### src/rtl/ddr_define.sv
// ddr_define: command-word field positions, issuer FSM encoding and MC source codes
// shared by the DDR command path.
package ddr_define;
    localparam int CMD_W     = 75;
    localparam int VALID_BIT = 0;
    localparam int RSVD_BIT  = 1;
    localparam int POS1_LSB  = 2;
    localparam int POS1_W    = 8;
    localparam int POS2_LSB  = 10;
    localparam int POS2_W    = 3;
    localparam int SRC_LSB   = 13;
    localparam int SRC_W     = 2;
    localparam int ADDR_LSB  = 15;
    localparam int ADDR_FW   = 30;
    localparam int LEN_LSB   = 45;
    localparam int LEN_W     = 30;

    typedef enum logic [1:0] {IDLE, FETCH, ISSUE, DONE} issuer_state_t;

    localparam logic [SRC_W-1:0] SRC_A = 2'b01;
    localparam logic [SRC_W-1:0] SRC_B = 2'b10;

    function automatic logic src_ok(input logic [SRC_W-1:0] s);
        return s == SRC_A || s == SRC_B;
    endfunction
endpackage

### src/rtl/mc_cmd_unpack.sv
// mc_cmd_unpack: combinational slicing of a command FIFO word into its fields.
module mc_cmd_unpack
    import ddr_define::*;
(
    input  logic [CMD_W-1:0]   fifo_dout,
    output logic               valid,
    output logic               rsvd,
    output logic [POS1_W-1:0]  pos_1st,
    output logic [POS2_W-1:0]  pos_2nd,
    output logic [SRC_W-1:0]   src_type,
    output logic [ADDR_FW-1:0] start_addr,
    output logic [LEN_W-1:0]   len
);
    assign valid      = fifo_dout[VALID_BIT];
    assign rsvd       = fifo_dout[RSVD_BIT];
    assign pos_1st    = fifo_dout[POS1_LSB +: POS1_W];
    assign pos_2nd    = fifo_dout[POS2_LSB +: POS2_W];
    assign src_type   = fifo_dout[SRC_LSB +: SRC_W];
    assign start_addr = fifo_dout[ADDR_LSB +: ADDR_FW];
    assign len        = fifo_dout[LEN_LSB +: LEN_W];
endmodule

### src/rtl/mc_cmd_issuer.sv
// mc_cmd_issuer: pops commands from a FIFO and issues them as a run of read bursts.
// Define MC_CMD_ISSUER_CHK_EN to discard malformed commands with an err_o pulse.
module mc_cmd_issuer
    import ddr_define::*;
#(
    parameter int         ADDR_W     = 30,
    parameter int         BURST_STEP = 8,
    parameter logic [2:0] CMD_RD     = 3'b001
) (
    input  logic              clk,
    input  logic              rst,
    input  logic              fifo_empty,
    output logic              fifo_rd_en,
    input  logic [CMD_W-1:0]  fifo_dout,
    input  logic              fifo_valid,
    output logic              app_en,
    output logic [2:0]        app_cmd,
    output logic [ADDR_W-1:0] app_addr,
    input  logic              app_rdy,
    output logic [POS1_W-1:0] tag_pos_1st_o,
    output logic [POS2_W-1:0] tag_pos_2nd_o,
    output logic [SRC_W-1:0]  tag_src_type_o,
    output logic              busy_o,
    output logic              done_o,
    output logic              err_o
);
    issuer_state_t state, state_nxt;
    logic [ADDR_W-1:0]  addr_q;
    logic [LEN_W-1:0]   rem_q;
    logic               c_valid, c_rsvd, cmd_ok, load;
    logic [POS1_W-1:0]  c_pos_1st;
    logic [POS2_W-1:0]  c_pos_2nd;
    logic [SRC_W-1:0]   c_src;
    logic [ADDR_FW-1:0] c_addr;
    logic [LEN_W-1:0]   c_len;

    mc_cmd_unpack u_unpack (
        .fifo_dout  (fifo_dout),
        .valid      (c_valid),
        .rsvd       (c_rsvd),
        .pos_1st    (c_pos_1st),
        .pos_2nd    (c_pos_2nd),
        .src_type   (c_src),
        .start_addr (c_addr),
        .len        (c_len)
    );

`ifdef MC_CMD_ISSUER_CHK_EN
    logic unused_rsvd;
    assign unused_rsvd = c_rsvd;
    assign cmd_ok = c_valid && src_ok(c_src);
    always_ff @(posedge clk or posedge rst)
        if (rst) err_o <= 1'b0;
        else     err_o <= load && !cmd_ok;
`else
    logic unused_bits;
    assign unused_bits = ^{c_rsvd, c_valid, c_src == SRC_A};
    assign cmd_ok = 1'b1;
    assign err_o  = 1'b0;
`endif

    assign load = state == FETCH && fifo_valid;

    always_comb begin
        state_nxt = state;
        case (state)
            IDLE:    state_nxt = fifo_empty ? IDLE : FETCH;
            FETCH:   if (fifo_valid) state_nxt = !cmd_ok ? IDLE : (c_len == '0 ? DONE : ISSUE);
            ISSUE:   if (app_rdy && rem_q == LEN_W'(1)) state_nxt = DONE;
            default: state_nxt = IDLE;
        endcase
    end

    // Pop is combinational so it lasts exactly the one IDLE cycle; gated so reset forces it low.
    assign fifo_rd_en = !rst && state == IDLE && !fifo_empty;
    assign app_en     = state == ISSUE;
    assign app_cmd    = app_en ? CMD_RD : 3'b000;
    assign app_addr   = addr_q;
    assign busy_o     = state != IDLE;
    assign done_o     = state == DONE;

    always_ff @(posedge clk or posedge rst) begin
        if (rst) begin
            state          <= IDLE;
            addr_q         <= '0;
            rem_q          <= '0;
            tag_pos_1st_o  <= '0;
            tag_pos_2nd_o  <= '0;
            tag_src_type_o <= '0;
        end else begin
            state <= state_nxt;
            if (load) begin
                addr_q         <= ADDR_W'(c_addr);
                rem_q          <= c_len;
                tag_pos_1st_o  <= c_pos_1st;
                tag_pos_2nd_o  <= c_pos_2nd;
                tag_src_type_o <= c_src;
            end else if (app_en && app_rdy) begin
                addr_q <= addr_q + ADDR_W'(BURST_STEP);
                rem_q  <= rem_q - LEN_W'(1);
            end
        end
    end
endmodule

### config.mk
export PLATFORM = asap7
export DESIGN_NAME = mc_cmd_issuer
export DESIGN_NICKNAME = d
export VERILOG_FILES = /design/src/rtl/ddr_define.sv /design/src/rtl/mc_cmd_unpack.sv /design/src/rtl/mc_cmd_issuer.sv
export SDC_FILE = /design/constraint.sdc
export NUM_CORES = 1
export LEC_CHECK = 0
export BUFFER_PORTS_ARGS = -buffer_cell BUFx2_ASAP7_75t_R
export CORE_ASPECT_RATIO = 1.2
export CORE_UTILIZATION = 50
export CORNER = BC
export CTS_BUF_LIST = BUFx4_ASAP7_75t_R
export DETAILED_ROUTE_END_ITERATION = 16
export PLACE_DENSITY = 0.86
export SLEW_MARGIN = 10
export SYNTH_ARGS = -nofsm -noshare
export SYNTH_HDL_FRONTEND = slang
export SYNTH_HIERARCHICAL = 1
export SYNTH_MINIMUM_KEEP_SIZE = 0
export SYNTH_SLANG_ARGS = --single-unit
### constraint.sdc
# times in ps, capacitances in fF
create_clock -name clk -period 270 [get_ports clk]
set_input_delay 27 -clock clk [delete_from_list [all_inputs] [get_ports clk]]
set_output_delay 27 -clock clk [all_outputs]
set_load 2 [all_outputs]
==> impl_metrics.csv, run 1 <==
group,metric,value,unit
setup_path,cp-start-kind,"flop",
global_route,grt_pass1_vias,5445,
sta,slew_headroom,63.7,%
sta,maxSlewViolCount,0,
cells_and_area,synthToLayoutAreaGrowth,16.8,%
sta,fin_setup_tns,0,ps
worst_hold_path,worstHoldPathType,"in -> reg",
cells_and_area,drive_above_1_share,36.8,%
sta,finClkSkew,4.01,ps
power,internal_power,1.36,mW
setup_path,r2r_slack,28,ps
clock_network,cts_max_path_buffers,2,
drt,firstDrtPassIters,4,
setup_path,endpoint_kind,"flop",
setup_path,r2r-end,"app_addr[24]",
floorplan,io_pins,131,
outcome,outcome,"finished, final reports clean",
clock_network,h-tree-depth,3,
drt,wirelength,1.65,mm
power,seqPwrFrac,39.5,%
sta,setup_violations,0,
global_route,grt_pass1_wl,2.60,mm
floorplan,rows,48,
cells_and_area,finalNetCount,773,
logic_synthesis,yosys_warnings,33,
drt,wirelength_m2,528,um
setup_path,cp_max_fo,9,
power,peakVddDrop,9.54,mV
floorplan,start_util,50.7,%
drt,antenna_left,0,
sta,rsz0062_at_grt,"false",
logic_synthesis,synth_cells,549,
sta,hold_violations,0,
cells_and_area,final_cell_mix,"BUFx2 (149), DFFASRHQNx1 (75), TIEHIx1 (75)",
clock_network,cts-resized-gates,0,
run,drv_cap,0,
sta,min_period,242,ps
power,powerDensity,27200,nW/um2
place,dp_hpwl,1.22,mm
setup_path,timing_worst_setup_path_type,"reg -> reg",
floorplan,core,140,um2
drt,detail_route.wl_per_cell,2.08,um
floorplan,die_y,15.0,um
setup_path,crit_arrival,277,ps
global_route,grtUsageTotal,10.3,%
sta,setup_slack,28.2,ps
power,combPwrFrac,49.2,%
logic_synthesis,avgSynthCellArea,0.129,um2
cells_and_area,final_common_cell,"BUFx2",
setup_path,required,305,ps
place,place_ws,33.4,ps
clock_network,cts_buffers,9,
worst_hold_path,hold_depth,3,
clock_network,root_buffer,"BUFx4",
power,p_clk_share,11.3,%
place,port-buffer-count,125,
setup_path,r2r-start,"app_addr[8]",
worst_hold_path,min_to,"app_addr[1]",
setup_path,worst-r2r-cell-count,5,
power,total_power,2.25,mW
drt,wl_m4,183,um
worst_hold_path,hold_start,"fifo_dout[16]",
global_route,grt_max_degree,47,
clock_network,cts_tree,"done",
drt,drtIter0Drc,144,
clock_network,cts_sinks,75,
sta,tightestPinTransition,116,ps
global_route,overflow,0,
logic_synthesis,synthesis.area,70.9,um2
clock_network,cts_setup_buffers,0,
drt,drc_errors,0,
drt,num_vias,5723,
power,swShare,39.8,%
clock_network,cts_hold_buf,20,
power,switchingPower,0.896,mW
power,power.leakage,38.9,nW
floorplan,die-area,194,um2
sta,fin_crit_sh,89.5,%
floorplan,die_width,12.9,um
clock_network,clk_pin_slew_worst_paths,18,ps
drt,viasPerCell,7.21,
place,gp_congestion,0.578,
cells_and_area,num_antenna_cells,0,
drt,dr_wl_m3,864,um
sta,fmax,4140,MHz
clock_network,clk_latency,48,ps
registers in the layout, indices dropped and copies added, names as in the netlist:
name,flops
tag_pos_1st_o,8
rem_q,30
tag_pos_2nd_o,3
app_addr,30
state,2
tag_src_type_o,2
critical path: stages, from the launching register on:
cell and delay, ps:
DFFASRHQNx1 57, OR5x1 44, OR4x1 50, NOR2x1 31, AND5x1 33, OR3x2 14
worst max path at each step:
stage	from	endpoint	slack, ps	cells after the start
6_report	app_addr[8]	app_addr[24]	28	5
3_3_place_gp	app_addr[8]	app_addr[24]	35	5
3_5_place_dp	state[0]	app_addr[26]	33	6
5_1_grt	state[0]	app_addr[26]	20	6
2_1_floorplan	app_addr[6]	app_addr[24]	42	7
4_1_cts	state[0]	app_addr[26]	30	6
power groups by stage:
stage	logic [mW]	registers, mW	clock network (mW)
detailed placement	1.09	0.898	0
finish	1.11	0.889	0.255
floorplan	0.884	0.866	0
global placement	1.08	0.891	0
CTS	1.11	0.887	0.258
global route	1.16	0.902	0.271
area by class of cell:
class	instances	area, um2
tie cells	78	3.41
inverters	71	3.13
repair buffers	161	12.0
clock buffers	12	1.22
clock inverters	4	0.233
fillers	749	57.1
well taps	96	2.80
flip-flops and latches	75	28.4
multi-input cells	297	31.7
metal layers:
layer	up-vias	track usage, %	part of all wire (%)
M1	2086	-	-
M5	0	3.04	4.5
M3	437	22.4	52
M4	77	3.10	11
M7	-	0	0
M6	0	0	0
M2	3123	21.5	32
through the flow:
stage | std cells | hold WS (ps) | cell area [um2] | util [%]
2_1_floorplan | 625 | 42.1 | 74.3 | -
3_3_place_gp | 754 | 43.8 | 79.7 | 56.9
3_5_place_dp | 754 | 44.0 | 79.7 | 56.9
4_1_cts | 790 | 0.0132 | 82.6 | 59.0
5_1_grt | 794 | 0.136 | 82.9 | 59.2
6_report | 794 | 2.32 | 82.9 | 59.2
Power figures use the tool's default switching activity.
==> run 2: changes to the inputs <==
==> constraint.sdc (replaced) <==
# times in ps, capacitances in fF
create_clock -name clk -period 300 [get_ports clk]
set_input_delay 30 -clock clk [delete_from_list [all_inputs] [get_ports clk]]
set_output_delay 30 -clock clk [all_outputs]
set_load 2 [all_outputs]
==> run 2 against run 1 <==
Via count decreased by 0.38%. Worst setup slack improved by 12 ps. Clock-buffer cell count fell by 2. Largest cell class unchanged. Critical path type unchanged. Highest routed layer unchanged. Clock power decreased by 12%. Largest power group unchanged. First-iteration DRC count rose by 35%. Non-clock buffer count down 9. Worst hold slack got worse by 1.8 ps. Combinational power shrank 12%. Routed wire length decreased by 2.6%. Flip-flop and latch count did not move. Critical endpoint unchanged. Global-route usage decreased by 0.37 points. Sequential power decreased by 9.1%.
==> impl_metrics.csv, run 2 (synthesis gave the netlist of run 1 again) <==
group,metric,value,unit
outcome,outcome,"finished, final reports clean",
sta,fin_crit_sh,86.5,%
clock_network,cts_max_path_buffers,2,
floorplan,io_pins,131,
setup_path,path_cells,"OR5x1 -> OR4x1 -> NOR2x1 -> AND5x1 -> OR3x2",
clock_network,h-tree-depth,3,
clock_network,root_buffer,"BUFx4",
global_route,overflow,0,
setup_path,required,334,ps
drt,drtIter0Drc,194,
cells_and_area,finalNetCount,764,
setup_path,cpMaxStageDelayCell,"DFFASRHQNx1",
power,peakVddDrop,7.39,mV
cells_and_area,stdcell_count,785,
setup_path,r2r-end,"app_addr[24]",
floorplan,rows,48,
clock_network,cts-resized-gates,0,
sta,tightestPinTransition,162,ps
drt,antenna_left,0,
floorplan,start_util,50.7,%
cells_and_area,final_util,58.7,%
cells_and_area,synthToLayoutAreaGrowth,15.8,%
clock_network,clk_pin_slew_worst_paths,19,ps
cells_and_area,fin_area,82.2,um2
sta,finClkSkew,3.90,ps
place,port-buffer-count,125,
cells_and_area,fillers,719,
worst_hold_path,min_to,"rem_q[7]",
clock_network,cts_sinks,75,
drt,num_vias,5701,
clock_network,cts_buffers,9,
sta,maxSlewViolCount,0,
sta,fin_setup_tns,0,ps
worst_hold_path,worstHoldPathType,"in -> reg",
floorplan,core,140,um2
setup_path,r2r-start,"app_addr[6]",
clock_network,cts_hold_buf,18,
sta,rsz0062_at_grt,"false",
clock_network,cts_tree,"done",
setup_path,endpoint_kind,"flop",
sta,fmax,3850,MHz
floorplan,die_y,15.0,um
clock_network,clk_latency,48,ps
worst_hold_path,hold_depth,2,
setup_path,cp-start-kind,"flop",
setup_path,worst-r2r-cell-count,5,
run,drv_cap,0,
drt,detail_route.wl_per_cell,2.05,um
setup_path,r2r_slack,40,ps
setup_path,cp_max_fo,9,
drt,wl_m4,206,um
place,dp_hpwl,1.19,mm
place,placed_cells_incl_taps,750,
floorplan,die_width,12.9,um
sta,min_period,260,ps
place,gp_congestion,0.588,
sta,hold_violations,0,
drt,wirelength_m2,513,um
global_route,grtUsageTotal,9.94,%
setup_path,critPathLaunch,"app_addr[6]",
power,powerDensity,24400,nW/um2
drt,dr_wl_m3,811,um
setup_path,critPathMaxStageDelay,57,ps
drt,wirelength,1.61,mm
setup_path,timing_worst_setup_path_type,"reg -> reg",
cells_and_area,final_common_cell,"BUFx2",
place,placed_cell_area,79.4,um2
floorplan,die-area,194,um2
drt,viasPerCell,7.26,
sta,slew_headroom,49.2,%
setup_path,cp_top_family,"simple AND/OR/NAND/NOR gates",
sta,setup_violations,0,
global_route,grt_max_degree,47,
power,total_power,2.01,mW
cells_and_area,drive_above_1_share,36.0,%
cells_and_area,final_cell_mix,"BUFx2 (144), DFFASRHQNx1 (75), TIEHIx1 (75)",
power,power.leakage,38.3,nW
global_route,grt_pass1_wl,2.52,mm
global_route,grt_pass1_vias,5348,
drt,drc_errors,0,
drt,firstDrtPassIters,4,
clock_network,cts_setup_buffers,0,
cells_and_area,num_antenna_cells,0,
setup_path,crit_arrival,293,ps
worst_hold_path,hold_start,"fifo_dout[52]",
setup_path,critical_path_buf_inv_count,0,
run 2: cell types whose count changed in the layout (fill, tap and decap cells not counted):
cell / delta
BUFx6f: +1
INVx2: -1
BUFx2: -5
BUFx4: -2
INVx4: +1
INVx3: +2
BUFx3: -5
run 2: area by class of cell:
class,instances,area (um2),share of cell area (%)
sequential,75,28.4,34.6
tie,78,3.41,4.15
clock inverter,6,0.408,0.497
clock buffer,10,1.02,1.24
multi-input combinational,297,31.7,38.5
timing repair buffer,152,11.3,13.8
tap,96,2.80,3.41
inverter,71,3.13,3.81
run 2: stage by stage:
step / worst slack [ps] / hold slack [ps]
floorplan: 71.7 / 43.9
global placement: 48.1 / 46.2
detailed placement: 46.5 / 46.9
CTS: 43.1 / 0.0361
global route: 36.7 / 0.0494
finish: 40.4 / 0.494
run 2: worst max path at each step:
stage | cells past startpoint | to
floorplan | 7 | app_addr[24]
global route | 5 | app_addr[24]
detailed placement | 5 | app_addr[24]
global placement | 5 | app_addr[24]
CTS | 5 | app_addr[24]
finish | 5 | app_addr[24]
run 2: power breakdown:
part           switching (mW)  internal [mW]  leakage, nW  total, mW
sequential              0.185          0.623         8.62      0.808
clock                   0.137         0.0882         1.02      0.225
combinational           0.487          0.488         28.6      0.975
run 2: routing by layer:
metal / vias to the layer above / global-route usage, % / part of all wire (%)
M2: 3077 / 21.5 / 32
M6: 0 / 0 / 0
M3: 471 / 20.7 / 50
M4: 85 / 2.87 / 13
M5: 0 / 3.40 / 4.7
M7: - / 0 / 0
M1: 2068 / - / -
==> run 3: changes to the inputs <==
--- a/config.mk
+++ b/config.mk
@@ -5,7 +5,7 @@
 export SDC_FILE = /design/constraint.sdc
 export NUM_CORES = 1
 export LEC_CHECK = 0
-export BUFFER_PORTS_ARGS = -buffer_cell BUFx2_ASAP7_75t_R
+export BUFFER_PORTS_ARGS = -buffer_cell BUFx3_ASAP7_75t_R
 export CORE_ASPECT_RATIO = 1.2
 export CORE_UTILIZATION = 50
 export CORNER = BC
==> run 3 against run 2 <==
Power grew 2.3%. Sequential share of layout area shrank 0.72 points. Register-to-register slack is essentially flat. Clock-buffer cell count shrank 1. Flip-flop and latch count is the same. Sequential power is essentially flat. Clock skew shrank 0.89 ps. Core utilization grew 1.2 points. Routed wire length grew 0.68%. Worst setup slack gained 0.38 ps. Via count shrank 1.2%. Cell count is the same. Critical path type unchanged. Largest cell class unchanged.
==> impl_metrics.csv, run 3 (synthesis gave the netlist of run 1 again) <==
group,metric,value,unit
power,peakVddDrop,8.75,mV
clock_network,clk_pin_slew_worst_paths,18,ps
global_route,grt_pass1_vias,5443,
sta,setup_violations,0,
clock_network,cts_hold_buf,20,
clock_network,cts-resized-gates,0,
place,placed_cells_incl_taps,749,
sta,tightestPinTransition,96.5,ps
setup_path,cpMaxStageDelayCell,"DFFASRHQNx1",
setup_path,r2r-start,"state[0]",
floorplan,die-area,194,um2
sta,rsz0062_at_grt,"false",
sta,fin_setup_tns,0,ps
setup_path,required,333,ps
drt,viasPerCell,7.17,
power,powerDensity,24500,nW/um2
worst_hold_path,hold_start,"fifo_dout[16]",
setup_path,timing_worst_setup_path_type,"reg -> reg",
global_route,grt_pass1_wl,2.56,mm
drt,drc_errors,0,
power,power.leakage,41.0,nW
floorplan,io_pins,131,
setup_path,worst-r2r-cell-count,5,
floorplan,core,140,um2
cells_and_area,final_common_cell,"BUFx3",
power,total_power,2.05,mW
outcome,outcome,"finished, final reports clean",
drt,drtIter0Drc,178,
sta,maxSlewViolCount,0,
setup_path,endpoint_kind,"flop",
cells_and_area,final_cell_mix,"BUFx3 (130), DFFASRHQNx1 (75), TIEHIx1 (75)",
setup_path,cp_max_fo,58,
clock_network,root_buffer,"BUFx4",
drt,highest_layer,"M5",
drt,dr_wl_m3,840,um
sta,finClkSkew,3.02,ps
floorplan,die_y,15.0,um
clock_network,cts_buffers,9,
setup_path,crit_arrival,293,ps
cells_and_area,stdcell_count,785,
clock_network,cts_max_path_buffers,2,
sta,min_period,259,ps
place,port-buffer-count,125,
worst_hold_path,worstHoldPathType,"in -> reg",
floorplan,die_width,12.9,um
run,drv_cap,0,
cells_and_area,drive_above_1_share,36.0,%
setup_path,path_cells,"INVx1 -> AND3x2 -> BUFx6f -> AO32x1 -> AO21x1",
clock_network,cts_tree,"done",
cells_and_area,finalNetCount,764,
drt,detail_route.wl_per_cell,2.06,um
drt,num_vias,5632,
place,gp_congestion,0.591,
clock_network,cts_setup_buffers,0,
drt,firstDrtPassIters,4,
drt,wl_m4,193,um
drt,antenna_left,0,
setup_path,r2r-end,"app_addr[13]",
floorplan,rows,48,
global_route,grt_max_degree,76,
clock_network,cts_sinks,75,
sta,hold_violations,0,
setup_path,cp_top_family,"flip-flops",
sta,slew_headroom,69.9,%
drt,wirelength_m2,517,um
global_route,overflow,0,
clock_network,h-tree-depth,3,
setup_path,critPathMaxStageDelay,66,ps
setup_path,critical_path_buf_inv_count,2,
worst_hold_path,hold_depth,3,
sta,fin_crit_sh,86.4,%
setup_path,cp-start-kind,"flop",
clock_network,clk_latency,47,ps
sta,fmax,3860,MHz
floorplan,start_util,50.7,%
worst_hold_path,min_to,"app_addr[1]",
drt,wirelength,1.62,mm
setup_path,r2r_slack,41,ps
cells_and_area,num_antenna_cells,0,
global_route,grtUsageTotal,10.1,%
place,dp_hpwl,1.19,mm
cells_and_area,synthToLayoutAreaGrowth,18.3,%
## run 3: routing by layer
metal / global-route usage [%] / vias up
M4: 2.83 / 82
M6: 0 / 0
M7: 0 / -
M3: 21.7 / 470
M1: - / 2068
M5: 3.30 / 0
M2: 21.3 / 3012
## run 3: worst register-to-register path, stage delays in order, from the launching register on
cell	delay, ps
DFFASRHQNx1	66
INVx1	29
AND3x2	53
BUFx6f	32
AO32x1	54
AO21x1	12
## run 3: power by group
group	internal (mW)	leakage (nW)	switching (mW)
clock	0.0811	0.962	0.137
combinational	0.535	31.4	0.491
sequential	0.623	8.62	0.186
## run 3: worst max-delay path by stage
stage / endpoint / cells past startpoint / startpoint / slack [ps]
after global placement: app_addr[24] / 5 / app_addr[6] / 48
after CTS: app_addr[24] / 5 / app_addr[6] / 46
after floorplan: app_addr[24] / 7 / app_addr[6] / 72
final: app_addr[13] / 5 / state[0] / 41
after detailed placement: app_addr[24] / 5 / app_addr[6] / 47
after global routing: app_addr[13] / 5 / state[0] / 31
## run 3: layout make-up
type,instances,area (um2)
Fill cell,724,56.0
Multi-Input combinational cell,297,31.7
Sequential cell,75,28.4
Timing Repair Buffer,152,13.1
Tie cell,78,3.41
Inverter,71,3.13
Tap cell,96,2.80
Clock buffer,9,0.919
Clock inverter,7,0.452
## run 3: per-stage QoR
step	hold slack, ps	utilization (%)	instance area, um2	setup slack, ps
finish	4.55	60.0	83.9	40.8
global route	1.49	60.0	83.9	30.7
CTS	2.95	60.0	83.9	45.9
detailed placement	45.5	57.9	81.1	47.5
global placement	45.7	57.9	81.1	48.4
floorplan	43.9	-	74.3	71.7
